`config.mk`:
```
export PLATFORM = ihp-sg13g2
export DESIGN_NAME = alu_mem_unit
export DESIGN_NICKNAME = d
export VERILOG_FILES = /design/src/rtl/alu_mem_unit.sv
export SDC_FILE = /design/constraint.sdc
export NUM_CORES = 2
export LEC_CHECK = 0
export BUFFER_PORTS_ARGS = -buffer_cell sg13g2_buf_1
export CELL_PAD_IN_SITES_DETAIL_PLACEMENT = 0
export CELL_PAD_IN_SITES_GLOBAL_PLACEMENT = 2
export CORE_UTILIZATION = 53
export CTS_CLUSTER_SIZE = 5
export DETAILED_ROUTE_END_ITERATION = 8
export PLACE_DENSITY_LB_ADDON = 0.12
export SKIP_LAST_GASP = 1
export SLEW_MARGIN = 20
export SYNTH_ARGS = -nofsm -noshare
export SYNTH_HDL_FRONTEND = slang
export SYNTH_SLANG_ARGS = --single-unit
```
`constraint.sdc`:
```
create_clock -name clk -period 82.4 [get_ports clk]
set_input_delay 16.48 -clock clk [delete_from_list [all_inputs] [get_ports clk]]
set_output_delay 16.48 -clock clk [all_outputs]
set_load 0.05 [all_outputs]
```
`src/rtl/alu_mem_unit.sv`:
```
// Datapath slice: combinational ALU with status flags
// plus a single-port RAM (sync write, async read).
module alu_mem_unit #(
   parameter int WIDTH      = 8,
   parameter int ADDR_WIDTH = 8,
   parameter int DATA_WIDTH = 8
) (
   input  logic                  clk,
   input  logic                  reset,
   input  logic [WIDTH-1:0]      alu_a,
   input  logic [WIDTH-1:0]      alu_b,
   input  logic [3:0]            alu_opcode,
   output logic [WIDTH-1:0]      alu_result,
   output logic                  carry_flag,
   output logic                  zero_flag,
   output logic                  overflow_flag,
   output logic                  sign_flag,
   input  logic                  mem_we,
   input  logic [ADDR_WIDTH-1:0] mem_addr,
   input  logic [DATA_WIDTH-1:0] mem_din,
   output logic [DATA_WIDTH-1:0] mem_dout
);

   localparam int DEPTH = 1 << ADDR_WIDTH;

   typedef enum logic [2:0] {
      OP_ADD = 3'b000,
      OP_AND = 3'b001,
      OP_NOT = 3'b010
   } alu_op_e;

   logic [2:0]     op_sel;
   logic [WIDTH:0] sum;
   logic           unused_dst;

   // bit 0 is the CPU's destination select, not an ALU control
   assign op_sel     = alu_opcode[3:1];
   assign unused_dst = alu_opcode[0];
   assign sum        = {1'b0, alu_a} + {1'b0, alu_b};

   always_comb begin
      alu_result    = alu_a;
      carry_flag    = 1'b0;
      overflow_flag = 1'b0;
      case (op_sel)
         OP_ADD: begin
            alu_result    = sum[WIDTH-1:0];
            carry_flag    = sum[WIDTH];
            overflow_flag = (alu_a[WIDTH-1] == alu_b[WIDTH-1]) &&
                            (sum[WIDTH-1] != alu_a[WIDTH-1]);
         end
         OP_AND:  alu_result = alu_a & alu_b;
         OP_NOT:  alu_result = ~alu_a;
         default: alu_result = alu_a;
      endcase
   end

   assign zero_flag = (alu_result == '0);
   assign sign_flag = alu_result[WIDTH-1];

   logic [DATA_WIDTH-1:0] mem_q [DEPTH];
   logic [DATA_WIDTH-1:0] mem_d [DEPTH];

   always_comb begin
      mem_d = mem_q;
      if (mem_we) begin
         mem_d[mem_addr] = mem_din;
      end
   end

   // async clear holds every word at zero while reset is high
   always_ff @(posedge clk or posedge reset) begin
      if (reset) begin
         for (int i = 0; i < DEPTH; i++) begin
            mem_q[i] <= '0;
         end
      end else begin
         mem_q <= mem_d;
      end
   end

   assign mem_dout = mem_q[mem_addr];

endmodule

```
==> run metrics <==
status finished, violations left; failing checks fanout limit; post-synthesis sequential area ratio 57.8%; Reg area 0.100 sq mm; worst path arrival time 20.55 ns; GRT overflow 0; syn avg cell area 28.6 sq um; post-synth cell types 36; critical path startpoint category input pin; Setup crit end kind output port; initial antenna violation count 5; Yosys top cell by area dfrbpq_1; PD cells 14.5 mW/mm^2; Fmax 27.0 MHz; Setup crit end mem_dout[0]; H-tree Lvls 6; largest reg by FF count mem_q; # resized after CTS 0; Most used DFF post-synth dfrbpq_1; launch point of the worst reg-to-reg path mem_q[962]$_DFFE_PP0P_; Post-DRT Antenna Nets 0; Worst Path Required 65.92 ns; Switching Fraction 15.7%; CTS Sinks 2048; nets 6833; Min-Delay Path Class reg2reg; worst slew pin tran 0.869 ns; Clock Power Share 45.6%; Tot Pwr 2.87 mW; Top Registers mem_q (2048); number of flip-flops in the largest register 2048; relative slew slack 65.3%; num ports 59; CTS buffer count 491; Root Driver buf_16; switching power 0.449 mW; Die Y 607 um; drt via density 7.79; Die Width 607 um; setup bufs post-CTS 0; 1st-iter DRT viols 2547; final hold vios 0; max-fanout violation count 1; DP Wirelength 257000 um; RR Endpoint mem_q[962]$_DFFE_PP0P_; R2R Setup Slk 81.96 ns; Avg WL per Cell 51.9 um; area grow syn2layout 14.2%; first-pass GRT wire length 511000 um; period utilisation layout 44.9%; PortBufs 57; Critical Path Start mem_addr[0]; Well Taps 0; CP Max Fanout 8; total track usage 12.1%; Flop pwr share 49.7%; TritonCTS clock tree built; share of cells above drive strength 1 7.88%; total number of vias 53200; largest net degree at the start of global routing 17; final WL 354000 um; top-area cell type share of the netlist area 57.8%; Syn Nets 6100; Clock Path Buffers 4; setup TNS 0 ns; VDD IR-drop max 0.328 mV; clock latency on the worst-skew pair 0.46 ns; DRC Markers 0; Post-Layout Cell Count 6832; leakage 9620 nW; Post-Syn Area 0.173 sq mm; P_int 2.41 mW; top cells by area, synth dfrbpq_1, mux2_1, mux4_1; area occupied by multi-input gates 0.0663 sq mm; Worst-path clk slew 0.02 ns; #FFs+latches synth 2048; Synth Instances 6061; row count 150; fill cell count 14000; Initial Util 53.5%; Max-cap violations 0; die area 0.369 sq mm; worst reg2reg path depth 1; fin crit period 37.03 ns; DRT Pass-1 Iters 5; Core Region 0.324 sq mm; placer congestion estimate 0.462; RSZ-0062 raised after global routing false; placed cell count 6301; # setup viols final 0; vias in the first global route 60400; Synthesis Warnings 1; Setup Crit Path Kind in2out; Slew Viols, Final 0; hold_buf cts 0; clock skew 0 ns; Comb power frac 4.7%
## stage by stage
step	utilization (%)	setup WS, ns	area, sq um	hold slack, ns
6_report	61.1	45.37	198000	0.312
5_1_grt	61.1	45.07	198000	0.318
4_1_cts	61.1	45.26	198000	0.316
3_5_place_dp	53.7	45.27	174000	0.309
3_3_place_gp	53.7	45.25	174000	0.308
2_1_floorplan	-	31.48	173000	0.299
## logic make-up (layout without fill, tap and decap cells)
kind of cell	count (synthesis)	after routing	share of synthesized area [%]
AND/OR/NAND/NOR	427	427	1.97
buffers and inverters	790	1560	3.93
other	0	1	0
multiplexers	2700	2700	35.7
AO/OA/AOI/OAI	95	95	0.588
flip-flops	2048	2048	57.8
XOR/XNOR	1	1	0.00837
## how the worst min path moves through the flow
stage	startpoint	endpoint	slack, ns	cells past startpoint
finish	mem_q[1045]$_DFFE_PP0P_	mem_q[1045]$_DFFE_PP0P_	0.31	1
global route	mem_q[119]$_DFFE_PP0P_	mem_q[119]$_DFFE_PP0P_	0.32	1
CTS	mem_q[125]$_DFFE_PP0P_	mem_q[125]$_DFFE_PP0P_	0.32	1
detailed placement	mem_q[819]$_DFFE_PP0P_	mem_q[819]$_DFFE_PP0P_	0.31	1
global placement	mem_q[1493]$_DFFE_PP0P_	mem_q[1493]$_DFFE_PP0P_	0.31	1
floorplan	mem_q[1008]$_DFFE_PP0P_	mem_q[1008]$_DFFE_PP0P_	0.30	1
## power groups by stage
stage / Sequential (mW) / Combinational [mW] / Clock [mW]
5_1_grt: 1.43 / 0.143 / 1.34
4_1_cts: 1.43 / 0.134 / 1.30
2_1_floorplan: 1.59 / 0.101 / 0
3_5_place_dp: 1.44 / 0.134 / 0
6_report: 1.43 / 0.134 / 1.31
3_3_place_gp: 1.44 / 0.132 / 0
## worst max-delay path, stage by stage
cell,delay [ns]
buf_1,0.28
buf_1,0.38
buf_1,0.42
buf_1,0.36
buf_1,0.41
buf_1,0.44
mux4_1,0.37
mux4_1,0.25
nor2b_1,0.17
a21oi_1,0.10
and4_1,0.20
nand4_1,0.39
buf_1,0.28
## layout make-up
class | instances | share of cell area, %
sequential | 2048 | 50.6
multi-input combinational | 3223 | 33.5
clock buffer | 529 | 12.1
timing repair buffer | 1015 | 3.72
inverter | 15 | 0.0412
clock inverter | 1 | 0.00366
antenna | 1 | 0.00275
## routing by layer
| layer | track usage (%) | up-vias | routed length (um) |
|---|---|---|---|
| Metal1 | - | 26200 | - |
| Metal4 | 0.181 | 8 | 4700 |
| Metal5 | 0 | - | 31 |
| Metal2 | 27.4 | 26500 | 179000 |
| Metal3 | 21.1 | 539 | 170000 |
## layout by cell type, fill, tap and decap left out, drive strengths merged, types with 13 or more instances in the layout
cell and count:
a22oi 48, mux4 644, nand3 15, o21ai 15, mux2 2056, nor2b 15
nand4 13, nand2 90, inv 16, a21oi 18, buf 1544, and2 18
dfrbpq 2048, nor2 220
## synthesized netlist by cell type (2+ instances only)
library cell and number:
nand3b_1 3, buf_2 354, dfrbpq_1 2048, nand2b_1 12, and4_1 2, buf_1 384, mux4_1 644, o21ai_1 15
nor2b_1 15, buf_8 9, a21o_1 5, and3_1 6, a221oi_1 9, a21oi_1 17, or3_1 2, mux2_2 3
mux2_1 2053, nand3_1 15, nand4_1 13, nor3_1 11, or2_1 10, a22oi_1 48, buf_4 24, and2_1 18
buf_16 4, nor2_1 220, inv_1 15, nand2_1 90, nor4_1 5
Power figures use the tool's default switching activity.
